===== config.mk =====
export PLATFORM = asap7
export DESIGN_NAME = tlp_stream_detector
export DESIGN_NICKNAME = d
export VERILOG_FILES = /design/src/rtl/tlp_pkg.sv /design/src/rtl/tlp_class_decode.sv /design/src/rtl/tlp_stream_detector.sv
export SDC_FILE = /design/constraint.sdc
export NUM_CORES = 1
export LEC_CHECK = 0
export BUFFER_PORTS_ARGS = -buffer_cell BUFx3_ASAP7_75t_R
export CORE_ASPECT_RATIO = 0.6
export CORE_UTILIZATION = 53
export CORNER = BC
export DETAILED_ROUTE_END_ITERATION = 7
export MAX_ROUTING_LAYER = M5
export PLACE_DENSITY = 0.79
export SLEW_MARGIN = 25
export SYNTH_ARGS = -nofsm -noshare
export SYNTH_HDL_FRONTEND = slang
export SYNTH_SLANG_ARGS = --single-unit

===== constraint.sdc =====
# times in ps, capacitances in fF
create_clock -name clk -period 270 [get_ports clk]
set_input_delay 27 -clock clk [delete_from_list [all_inputs] [get_ports clk]]
set_output_delay 27 -clock clk [all_outputs]
set_load 3 [all_outputs]

===== src/rtl/tlp_pkg.sv =====
// Shared definitions for the TLP stream detector: class indices, fmt/type codes
// and header/payload size arithmetic.
package tlp_pkg;

  localparam int NUM_TLP_CLASSES = 13;

  localparam int CLS_MRD32  = 0;
  localparam int CLS_MRD64  = 1;
  localparam int CLS_MRDLK  = 2;
  localparam int CLS_IORD   = 3;
  localparam int CLS_IOWR   = 4;
  localparam int CLS_CFGRD0 = 5;
  localparam int CLS_CFGWR0 = 6;
  localparam int CLS_CFGRD1 = 7;
  localparam int CLS_CFGWR1 = 8;
  localparam int CLS_CPL    = 9;
  localparam int CLS_CPLD   = 10;
  localparam int CLS_MWR32  = 11;
  localparam int CLS_MWR64  = 12;

  localparam logic [7:0] CODE_MRD32  = 8'h00;
  localparam logic [7:0] CODE_MRD64  = 8'h20;
  localparam logic [7:0] CODE_MRDLK  = 8'h01;
  localparam logic [7:0] CODE_IORD   = 8'h02;
  localparam logic [7:0] CODE_IOWR   = 8'h42;
  localparam logic [7:0] CODE_CFGRD0 = 8'h04;
  localparam logic [7:0] CODE_CFGWR0 = 8'h44;
  localparam logic [7:0] CODE_CFGRD1 = 8'h05;
  localparam logic [7:0] CODE_CFGWR1 = 8'h45;
  localparam logic [7:0] CODE_CPL    = 8'h0A;
  localparam logic [7:0] CODE_CPLD   = 8'h4A;
  localparam logic [7:0] CODE_MWR32  = 8'h40;
  localparam logic [7:0] CODE_MWR64  = 8'h60;

  typedef enum logic {ST_IDLE, ST_BODY} det_state_t;

  function automatic logic [2:0] tlp_hdr_dw(input logic [7:0] code);
    return code[5] ? 3'd4 : 3'd3;
  endfunction

  // Total DWs the header promises: header + payload (len 0 means 1024) + digest.
  function automatic logic [10:0] tlp_exp_dw(input logic [7:0] code, input logic [9:0] len,
                                             input logic td);
    logic [10:0] pay;
    pay = code[6] ? ((len == 10'd0) ? 11'd1024 : {1'b0, len}) : 11'd0;
    return {8'd0, tlp_hdr_dw(code)} + pay + {10'd0, td};
  endfunction

endpackage


===== src/rtl/tlp_class_decode.sv =====
// Combinational fmt/type byte to one-hot class decoder; masked-off or unknown
// codes come out all-zero and flagged unsupported.
module tlp_class_decode
  import tlp_pkg::*;
#(
  parameter logic [NUM_TLP_CLASSES-1:0] TYPE_MASK = 13'h1FFF
) (
  input  logic [7:0]                 i_code,
  output logic [NUM_TLP_CLASSES-1:0] o_class,
  output logic                       o_unsup
);

  logic [NUM_TLP_CLASSES-1:0] w_raw;

  always_comb begin
    w_raw = '0;
    case (i_code)
      CODE_MRD32:  w_raw[CLS_MRD32]  = 1'b1;
      CODE_MRD64:  w_raw[CLS_MRD64]  = 1'b1;
      CODE_MRDLK:  w_raw[CLS_MRDLK]  = 1'b1;
      CODE_IORD:   w_raw[CLS_IORD]   = 1'b1;
      CODE_IOWR:   w_raw[CLS_IOWR]   = 1'b1;
      CODE_CFGRD0: w_raw[CLS_CFGRD0] = 1'b1;
      CODE_CFGWR0: w_raw[CLS_CFGWR0] = 1'b1;
      CODE_CFGRD1: w_raw[CLS_CFGRD1] = 1'b1;
      CODE_CFGWR1: w_raw[CLS_CFGWR1] = 1'b1;
      CODE_CPL:    w_raw[CLS_CPL]    = 1'b1;
      CODE_CPLD:   w_raw[CLS_CPLD]   = 1'b1;
      CODE_MWR32:  w_raw[CLS_MWR32]  = 1'b1;
      CODE_MWR64:  w_raw[CLS_MWR64]  = 1'b1;
      default:     w_raw = '0;
    endcase
  end

  assign o_class = w_raw & TYPE_MASK;
  assign o_unsup = ~|o_class;

endmodule


===== src/rtl/tlp_stream_detector.sv =====
// Passive TLP stream monitor: one registered class/length/error report per TLP,
// plus saturating TLP and error counters.
module tlp_stream_detector
  import tlp_pkg::*;
#(
  parameter int                         CNT_W      = 16,
  parameter bit                         STRICT_LEN = 1'b1,
  parameter logic [NUM_TLP_CLASSES-1:0] TYPE_MASK  = 13'h1FFF
) (
  input  logic                       clk,
  input  logic                       rst,
  input  logic                       in_valid,
  input  logic                       in_sop,
  input  logic                       in_eop,
  input  logic [31:0]                in_data,
  output logic                       det_valid,
  output logic [NUM_TLP_CLASSES-1:0] det_type,
  output logic [9:0]                 det_len,
  output logic                       det_err_unsup,
  output logic                       det_err_len,
  output logic                       det_err_trunc,
  output logic [CNT_W-1:0]           tlp_count,
  output logic [CNT_W-1:0]           err_count
);

  det_state_t                 r_state, w_state_nx;
  logic [NUM_TLP_CLASSES-1:0] r_class, w_dec_class, w_rep_class;
  logic                       r_unsup, w_dec_unsup, w_rep_unsup;
  logic [9:0]                 r_len, w_rep_len;
  logic [10:0]                r_exp, w_new_exp;
  logic [10:0]                r_cnt, w_cnt_nx, w_cnt_inc;
  logic                       w_start, w_rep, w_rep_elen, w_rep_trunc;
  logic                       w_unused_bits;

  tlp_class_decode #(.TYPE_MASK(TYPE_MASK)) u_decode (
    .i_code  (in_data[31:24]),
    .o_class (w_dec_class),
    .o_unsup (w_dec_unsup)
  );

  assign w_new_exp     = tlp_exp_dw(in_data[31:24], in_data[9:0], in_data[15]);
  assign w_cnt_inc     = (r_cnt == 11'h7FF) ? r_cnt : r_cnt + 11'd1;
  assign w_unused_bits = ^{in_data[23:16], in_data[14:10]};

  always_comb begin
    w_state_nx  = r_state;
    w_cnt_nx    = r_cnt;
    w_start     = 1'b0;
    w_rep       = 1'b0;
    w_rep_class = r_class;
    w_rep_unsup = r_unsup;
    w_rep_len   = r_len;
    w_rep_elen  = 1'b0;
    w_rep_trunc = 1'b0;
    if (in_valid) begin
      case (r_state)
        ST_IDLE: begin
          if (in_sop) begin
            w_start  = 1'b1;
            w_cnt_nx = 11'd1;
            if (in_eop) begin
              // Single-beat TLP reports its own freshly decoded header.
              w_rep       = 1'b1;
              w_rep_class = w_dec_class;
              w_rep_unsup = w_dec_unsup;
              w_rep_len   = in_data[9:0];
              w_rep_elen  = STRICT_LEN && (w_new_exp != 11'd1);
            end else begin
              w_state_nx = ST_BODY;
            end
          end
        end
        ST_BODY: begin
          if (in_sop) begin
            // Abort: report the previous TLP as truncated, start the new one.
            w_rep       = 1'b1;
            w_rep_trunc = 1'b1;
            w_start     = 1'b1;
            w_cnt_nx    = 11'd1;
            w_state_nx  = in_eop ? ST_IDLE : ST_BODY;
          end else begin
            w_cnt_nx = w_cnt_inc;
            if (in_eop) begin
              w_rep      = 1'b1;
              w_rep_elen = STRICT_LEN && (w_cnt_inc != r_exp);
              w_state_nx = ST_IDLE;
            end
          end
        end
        default: w_state_nx = ST_IDLE;
      endcase
    end
  end

  always_ff @(posedge clk or posedge rst) begin
    if (rst) begin
      r_state <= ST_IDLE;
      r_cnt   <= '0;
      r_class <= '0;
      r_unsup <= 1'b0;
      r_len   <= '0;
      r_exp   <= '0;
    end else begin
      r_state <= w_state_nx;
      r_cnt   <= w_cnt_nx;
      if (w_start) begin
        r_class <= w_dec_class;
        r_unsup <= w_dec_unsup;
        r_len   <= in_data[9:0];
        r_exp   <= w_new_exp;
      end
    end
  end

  // Report stage: fields hold between reports, counters saturate.
  always_ff @(posedge clk or posedge rst) begin
    if (rst) begin
      det_valid     <= 1'b0;
      det_type      <= '0;
      det_len       <= '0;
      det_err_unsup <= 1'b0;
      det_err_len   <= 1'b0;
      det_err_trunc <= 1'b0;
      tlp_count     <= '0;
      err_count     <= '0;
    end else begin
      det_valid <= w_rep;
      if (w_rep) begin
        det_type      <= w_rep_class;
        det_len       <= w_rep_len;
        det_err_unsup <= w_rep_unsup;
        det_err_len   <= w_rep_elen;
        det_err_trunc <= w_rep_trunc;
        if (tlp_count != {CNT_W{1'b1}}) tlp_count <= tlp_count + 1'b1;
        if ((w_rep_unsup || w_rep_elen || w_rep_trunc) && (err_count != {CNT_W{1'b1}}))
          err_count <= err_count + 1'b1;
      end
    end
  end

endmodule


# Word-level counts from Yosys, hierarchy flattened
# Cells that the tools add are included.
# totals
out_inout_bits	59
register_bits	106
# classes
n_mux	50
addsub	5
eq_ne	18
bitwise	1
n_reduce_logical	10
# ops
operator	n
11-bit two-way mux	5
13-bit two-way mux	4
8-bit by 7-bit == test with 1-bit output, second input constant	6
10-bit two-way mux	4
16-bit by 1-bit adder with 16-bit output, second input constant	2
1-bit two-way mux	32
16-bit inequality test, second input constant	2
11-bit case mux with 2 select lines	1
8-bit by 3-bit == test with 1-bit output, second input constant	2
13-bit OR reduction	1
11-bit by 1-bit adder with 11-bit output	1
11-bit by 1-bit adder with 11-bit output, second input constant	1
3-bit by 11-bit adder with 11-bit output	1
11-bit == test, second input constant	1
11-bit by 1-bit inequality test with 1-bit output, second input constant	1
11-bit inequality test	1
10-bit logical NOT	1
8-bit by 1-bit == test with 1-bit output, second input constant	1
8-bit by 2-bit == test with 1-bit output, second input constant	1
8-bit by 4-bit == test with 1-bit output, second input constant	1
8-bit by 6-bit == test with 1-bit output, second input constant	1
8-bit logical NOT	1
1-bit case mux with 2 select lines	3
2-bit AND reduction	3
6 further kinds	7

# Depth between registers and ports, before layout
# Gate-level depths: netlist of the first run.
# logic_depth
ltp_word	14
depth_mapped	12
ltp_nobuf	10

# Cells and area by module
# Synthesis of the first run repeated with hierarchy kept, for this count alone.
# unflattened
hier_cells	612
hier_area_um2	87.436
# modules_own_cells
mod	area_each_um2	n_inst	cells_each	seq_area_each_um2
tlp_stream_detector	84.331	1	576	40.182
tlp_class_decode	3.106	1	36	0.000

# Least setup slack after synthesis of the first run
# No wires, ideal clock.
# synth_timing
kind	reg2reg
startpoint	reg r_cnt[1]
endpoint	reg err_count[2]
n_path_buf	3
path_stages_with_launch	12
setup_ps	15.4
path_slack_ps	-29.0
arrival_ps	283.6
required_time_ps	254.6
path_cell_list	DFFASRHQNx1 -> BUFx3 -> OR4x2 -> BUFx6f -> OR3x1 -> XOR2x2 -> AO32x1 -> NAND3x1 -> OA21x2 -> BUFx6f -> AND3x2 -> XNOR2x1
# synth_between
elab_chain_len	11
# synth_rtl
item	line	text
from (decl)	tlp_stream_detector.sv:31	logic [10:0] r_cnt, w_cnt_nx, w_cnt_inc;
from (signal assigned)	tlp_stream_detector.sv:105	r_cnt <= w_cnt_nx;
11-bit by 1-bit adder with 11-bit output / 11-bit == test (equally long branches)	tlp_stream_detector.sv:42	assign w_cnt_inc = (r_cnt == 11'h7FF) ? r_cnt : r_cnt + 11'd1;
11-bit two-way mux (*)	tlp_stream_detector.sv:42	
11-bit inequality test (*)	tlp_stream_detector.sv:85	w_rep_elen = STRICT_LEN && (w_cnt_inc != r_exp);
1-bit two-way mux (*)	tlp_stream_detector.sv:83	if (in_eop) begin
1-bit two-way mux (*)	tlp_stream_detector.sv:74	if (in_sop) begin
1-bit case mux with 2 select lines (*)	tlp_stream_detector.sv:56	case (r_state)
1-bit two-way mux (*)	tlp_stream_detector.sv:55	if (in_valid) begin
1-bit logical OR (*) (2 in a row)	tlp_stream_detector.sv:135	if ((w_rep_unsup || w_rep_elen || w_rep_trunc) && (err_count != {CNT_W{1'b1}}))
1-bit logical AND (*)	tlp_stream_detector.sv:135	
2-bit AND reduction (no source line) (*)	n/a	
to (signal assigned)	tlp_stream_detector.sv:136	err_count <= err_count + 1'b1;
to (decl)	tlp_stream_detector.sv:23	output logic [CNT_W-1:0] err_count
# Mark *: on every way between the ends. The rest lies on a longest branch, timed or not.
# A chain may end at the register's enable or synchronous reset.

# Worst setup path after layout of the first run
# layout_timing
startpoint	reg r_cnt[3]
endpoint	reg err_count[7]
# The elaborated chain is that of the path after synthesis.

==> impl_metrics.env, run 1 <==
export IMPL_status="finished, violations left"
export IMPL_violations="setup timing"
export IMPL_crit_chain="OR4x2 -> OR4x1 -> AND3x1 -> OR5x1 -> OR5x1 -> OA21x2 -> AND3x4 -> XNOR2x2"
export IMPL_setup_ws_ps=-25.1
export IMPL_gr_usage_m2_pct=25.5
export IMPL_initial_utilization_pct=54.3
export IMPL_clk_pin_slew_worst_paths_ps=31
export IMPL_die_w_um=18.5
export IMPL_synth_ff_type="DFFASRHQNx1"
export IMPL_hp_class="in -> async"
export IMPL_clockBufferDepth=2
export IMPL_synth_area_per_cell_um2=0.144
export IMPL_io_pins=96
export IMPL_finalSetupTns_ps=-309
export IMPL_dr_pass1_iters=4
export IMPL_die_height_um=11.9
export IMPL_clk_root_buffer_cell="BUFx4"
export IMPL_overflow=0
export IMPL_synth_seq_area_share_pct=46.2
export IMPL_synth_warnings=1
export IMPL_clk_latency_ps=54
export IMPL_ys_ff_latch=106
export IMPL_initialDrtViolationCount=119
export IMPL_p_leak_nw=60.7
export IMPL_critPathArrivalTime_ps=334
export IMPL_setup_violations=17
export IMPL_critPathTopFamily="simple AND/OR/NAND/NOR gates"
export IMPL_routed_via_density=7.03
export IMPL_syn_inst=603
export IMPL_port_buffers=82
export IMPL_clock_sinks=106
export IMPL_syn2layout_area_growth_pct=25.4
export IMPL_drc=0
export IMPL_ant_nets=0
export IMPL_nets=896
export IMPL_grtUsagem4_pct=3.66
export IMPL_vias=6570
export IMPL_finalPower_mw=1.74
export IMPL_wl_per_cell_um=1.96
export IMPL_crit_top_cell="OR5x1"
export IMPL_drt_total_wl_um=1840
export IMPL_synthTopCellsByArea="DFFASRHQNx1 46%, XNOR2x2 5.2%, NAND2x1 4.9%, INVx1 4.4%, AO21x1 4.0%"
export IMPL_cts_tree="built"
export IMPL_detailed_place_hpwl_um=1350
export IMPL_internal_power_mw=1.08
export IMPL_path_class="reg -> reg"
export IMPL_sequentialPowerShare_pct=40.0
export IMPL_grt_util_m3_pct=19.6
export IMPL_slowest_delay_ps=53
export IMPL_p_sw_mw=0.655
export IMPL_final_cell_mix="141 x BUFx3, 106 x DFFASRHQNx1, 106 x TIEHIx1"
export IMPL_power_density_nw_per_um2=16000
export IMPL_grt_max_degree=44
export IMPL_rows=36
export IMPL_maxSlewViolCount=0
export IMPL_crit_buf_inv=0
export IMPL_timing_fmax_ghz=3.39
export IMPL_drive_gt1_share_pct=35.7
export IMPL_synth_area_leader_cell="DFFASRHQNx1"
export IMPL_grt_pass1_wl_um=2970
export IMPL_num_antenna_cells=0
export IMPL_worstPathRequired_ps=309
export IMPL_end_kind="register"
export IMPL_worstMarginPinSlew_ps=116
export IMPL_async_flop_share_pct=100
export IMPL_crit_slowest_cell="DFFASRHQNx1"
export IMPL_gp_congestion=0.650
export IMPL_dp_cells=890
export IMPL_period_needed_ps=295
export IMPL_cts_made_buffers=9
export IMPL_synth_largest_type_area_fraction_pct=46.2
export IMPL_die_area_um2=221
export IMPL_rsz0062_at_grt="true"
export IMPL_grt_pass1_vias=6067
export IMPL_track_usage_pct=13.5
export IMPL_switching_share_pct=37.7
export IMPL_hold_viol=0
export IMPL_start_kind="register"
export IMPL_fin_worst_skew_ps=5.18
export IMPL_p_comb_share_pct=39.0
export IMPL_htree_levels=3
export IMPL_post_synth_num_cell_types=39
export IMPL_core_area_um2=160
export IMPL_period_share_pct=109
export IMPL_max_cap_viol_count=0
export IMPL_p_clk_share_pct=21.0
export IMPL_crit_fanout=8
export IMPL_place_ws_ps=-28.5
export IMPL_slew_headroom_pct=63.9
export IMPL_layout_cells_non_filler=934
export IMPL_n_fill_cell=770
export IMPL_netlist_area_um2=87.0
export IMPL_top_usage_layer="M2"
export IMPL_final_common_cell="BUFx3"
export IMPL_vdd_ir_drop_max_v=0.00851
routing by layer:
layer	vias up	wire length, um
M1	2416	-
M2	3595	698
M3	510	846
M4	49	250
M5	0	39
M6	0	0
M7	-	0
kinds of logic (layout without fill, tap and decap cells):
family,after synthesis,count (layout),share of synthesized area (%)
simple gates,190,191,20.3
compound gates,149,150,18.9
buf+inv,119,271,7.43
flops,106,106,46.2
xor+xnor,35,35,6.51
fa+ha+maj,3,3,0.620
other cells,1,106,0.0503
final cells by class:
type                    instances  area (um^2)  area share [%]
clock buffers                  10         1.15            1.06
clock inverters                 6         1.76            1.62
inverters                      89         3.94            3.61
multi-input cells             379         40.8            37.4
flip-flops and latches        106         40.2            36.9
well taps                      72         2.10            1.93
tie cells                     106         4.64            4.25
repair buffers                166         14.4            13.3
synthesized netlist by cell type (all sizes together) (4+ instances only):
master       n
NAND2       49
DFFASRHQN  106
OR5         10
OR3         33
AOI21       29
OA211       27
XOR2         4
AND2        13
AO21        40
INV         89
OA21        26
OAI21       11
BUF         30
OR2         10
NOR2        28
AND4         8
AND3        22
XNOR2       31
OR4         12
OAI22        5
sequential cells by signal (all words and copies together), names as in the netlist, 10 cells and up:
name       flops
tlp_count     16
det_type      13
r_cnt         11
det_len       10
err_count     16
r_exp         11
r_class       13
r_len         10
worst min-delay path: stages:
cell,delay [ps]
BUFx2,11
BUFx3,12
INVx2,35
final timing paths:
check	startpoint	endpoint	slack, ps	cells past startpoint
setup / recovery	r_cnt[3]	err_count[7]	-25	8
hold / removal	rst	det_len[5]	2	3
setup reg to reg	r_cnt[3]	err_count[7]	-25	8
hold reg to reg	r_class[2]	r_class[2]	39	1
max in group asynchronous	rst	r_class[1]	181	4
min in group clk	in_data[27]	r_class[9]	3	3
metrics by stage:
stage               hold slack (ps)  utilization, %  area [um^2]
floorplan                      22.1               -         91.8
global placement               37.2            64.8          104
detailed placement             37.8            64.8          104
CTS                            1.09            68.0          109
global route                  0.836            68.1          109
finish                         2.20            68.1          109
repair_timing:
action / 4_1_cts / 5_1_grt
endpoints found under the hold margin: 45 / 1
setup endpoints to repair: 17 / 17
gates cloned: 2 / 0
resized for setup: 2 / 0
hold buffers: 20 / 1
pin swaps: 14 / 0
setup buffers: 6 / 0
power by group through the flow:
stage	Combinational, mW	Clock, mW	Sequential, mW
6_report	0.678	0.366	0.696
5_1_grt	0.705	0.385	0.702
4_1_cts	0.679	0.368	0.695
3_5_place_dp	0.665	0	0.708
3_3_place_gp	0.656	0	0.706
2_1_floorplan	0.446	0	0.713
(Power assumes the default switching activity.)
==> run 2, diff against run 1 <==
CTS_BUF_LIST = BUFx16f_ASAP7_75t_R   (was unset)
==> run 2 against run 1 <==
Compared with the run above:
- the flow still finishes with violations (setup timing)
- utilization rose by 0.58 points
- count of clock-buffer cells in the layout fell by 1
- worst setup slack improved by 0.76 ps
- global-route usage rose by 0.054 points
- non-clock buffer count fell by 13
- critical path depth did not move
- clock power rose by 64%
- register-to-register slack barely moved
- hold slack improved by 3.4 ps
- sequential share of layout area fell by 0.31 points
- total power rose by 14%
- critical path type unchanged
- largest cell class unchanged
- largest power group unchanged
==> impl_metrics.env, run 2 (synthesized netlist as in run 1, its figures left out) <==
export IMPL_status="finished, violations left"
export IMPL_violations="setup timing"
export IMPL_die_area_um2=221
export IMPL_setup_violations=17
export IMPL_hp_class="in -> reg"
export IMPL_power_density_nw_per_um2=18000
export IMPL_dr_pass1_iters=4
export IMPL_clk_latency_ps=39
export IMPL_period_needed_ps=294
export IMPL_drt_total_wl_um=1850
export IMPL_vias=6548
export IMPL_fin_worst_skew_ps=3.32
export IMPL_grt_pass1_wl_um=2970
export IMPL_fin_area_um2=110
export IMPL_reg2reg_slack_ps=-24
export IMPL_end_kind="register"
export IMPL_die_w_um=18.5
export IMPL_crit_fanout=8
export IMPL_worstMarginPinSlew_ps=115
export IMPL_period_share_pct=109
export IMPL_reg_largest_list="err_count x16, tlp_count x16"
export IMPL_hold_viol=0
export IMPL_cts_made_buffers=9
export IMPL_clk_root_buffer_cell="BUFx16f"
export IMPL_drive_gt1_share_pct=34.6
export IMPL_path_class="reg -> reg"
export IMPL_critPathTopFamily="simple AND/OR/NAND/NOR gates"
export IMPL_detailed_place_hpwl_um=1350
export IMPL_start_kind="register"
export IMPL_dpl_cell_area_um2=104
export IMPL_crit_end="err_count[7]"
export IMPL_routed_via_density=7.11
export IMPL_htree_levels=3
export IMPL_port_buffers=82
export IMPL_crit_slowest_cell="DFFASRHQNx1"
export IMPL_critPathArrivalTime_ps=318
export IMPL_clock_sinks=106
export IMPL_vdd_ir_drop_max_v=0.0105
export IMPL_regToRegStartpoint="r_cnt[1]"
export IMPL_final_cell_mix="146 x BUFx3, 106 x DFFASRHQNx1, 106 x TIEHIx1"
export IMPL_worstPathRequired_ps=294
export IMPL_r2r_end="err_count[7]"
export IMPL_slowest_delay_ps=51
export IMPL_drc=0
export IMPL_syn2layout_area_growth_pct=26.4
export IMPL_multi_input_comb_area_um2=40.7
export IMPL_maxSlewViolCount=0
export IMPL_finalPower_mw=1.97
export IMPL_clockBufferDepth=2
export IMPL_core_area_um2=160
export IMPL_max_cap_viol_count=0
export IMPL_num_antenna_cells=0
export IMPL_setup_ws_ps=-24.3
export IMPL_slew_headroom_pct=64.1
export IMPL_gp_congestion=0.650
export IMPL_cts_tree="built"
export IMPL_seq_area_um2=40.2
export IMPL_cp_num_cells=8
export IMPL_crit_buf_inv=0
export IMPL_finalSetupTns_ps=-350
export IMPL_grt_pass1_vias=6027
export IMPL_overflow=0
export IMPL_grt_max_degree=44
export IMPL_final_common_cell="BUFx3"
export IMPL_io_pins=96
export IMPL_crit_chain="OR4x2 -> OR3x1 -> OA22x2 -> OA211x2 -> OR5x1 -> OA21x2 -> AND3x1 -> XNOR2x2"
export IMPL_track_usage_pct=13.5
export IMPL_nets=883
export IMPL_die_height_um=11.9
export IMPL_ant_nets=0
export IMPL_clk_pin_slew_worst_paths_ps=12
export IMPL_rows=36
export IMPL_rsz0062_at_grt="true"
export IMPL_min_delay_path_depth=2
export IMPL_place_ws_ps=-28.5
export IMPL_startpoint="r_cnt[1]"
export IMPL_wl_m4_um=253
export IMPL_n_fill_cell=771
export IMPL_dr_wl_m3_um=851
export IMPL_wl_m2_um=700
export IMPL_wl_per_cell_um=2.01
export IMPL_timing_fmax_ghz=3.40
export IMPL_initialDrtViolationCount=138
export IMPL_initial_utilization_pct=54.3
export IMPL_p_leak_nw=62.5
export IMPL_worstRegToRegCells=8
==> run 2: changes by cell type in the layout (fill, tap and decap cells not counted), sizes merged <==
cell,before,now
BUF,176,162
INV,90,91
==> run 2: area by class of cell <==
| cell class | count | area share (%) |
|---|---|---|
| clock inverters | 7 | 1.66 |
| clock buffers | 9 | 2.63 |
| repair buffers | 153 | 12.4 |
| well taps | 72 | 1.91 |
| multi-input cells | 379 | 37.0 |
| flip-flops and latches | 106 | 36.6 |
| tie cells | 106 | 4.22 |
| inverters | 89 | 3.58 |
==> run 2: power by group <==
part           leakage (nW)  switching (mW)  internal, mW
clock                  3.61           0.271         0.328
sequential             12.2          0.0809         0.620
combinational          46.8           0.339         0.336
total                  62.5           0.691          1.28
==> run 2: metrics by stage <==
step	cells	hold slack, ps	util [%]
after global placement	890	37.2	64.8
after CTS	916	5.03	68.4
final	921	5.59	68.7
after global routing	921	5.46	68.7
after detailed placement	890	37.8	64.8
after floorplan	708	22.1	-
==> run 2: how the worst min path moves through the flow <==
stage	startpoint	end	slack, ps
after floorplan	in_eop	r_state	22
after global placement	r_class[2]	r_class[2]	37
after detailed placement	r_class[3]	r_class[3]	38
after CTS	in_data[0]	r_len[0]	5
after global routing	in_data[0]	r_len[0]	5
final	in_data[0]	r_len[0]	6
==> run 2: routing by layer <==
layer / track usage [%] / vias up / part of all wire, %
M7: - / - / 0
M6: - / 0 / 0
M5: 1.97 / 0 / 2.3
M4: 3.50 / 54 / 14
M3: 19.8 / 501 / 46
M2: 25.6 / 3603 / 38
M1: - / 2390 / -
==> run 2: repair_timing <==
action / 4_1_cts / 5_1_grt
cloned: 2 / 0
gates resized for setup: 2 / 1
hold buffers: 2 / 0
hold endpoints to repair: 1 / 0
pin swaps: 9 / 10
setup endpoints to repair: 17 / 18
setup buffers: 6 / 5
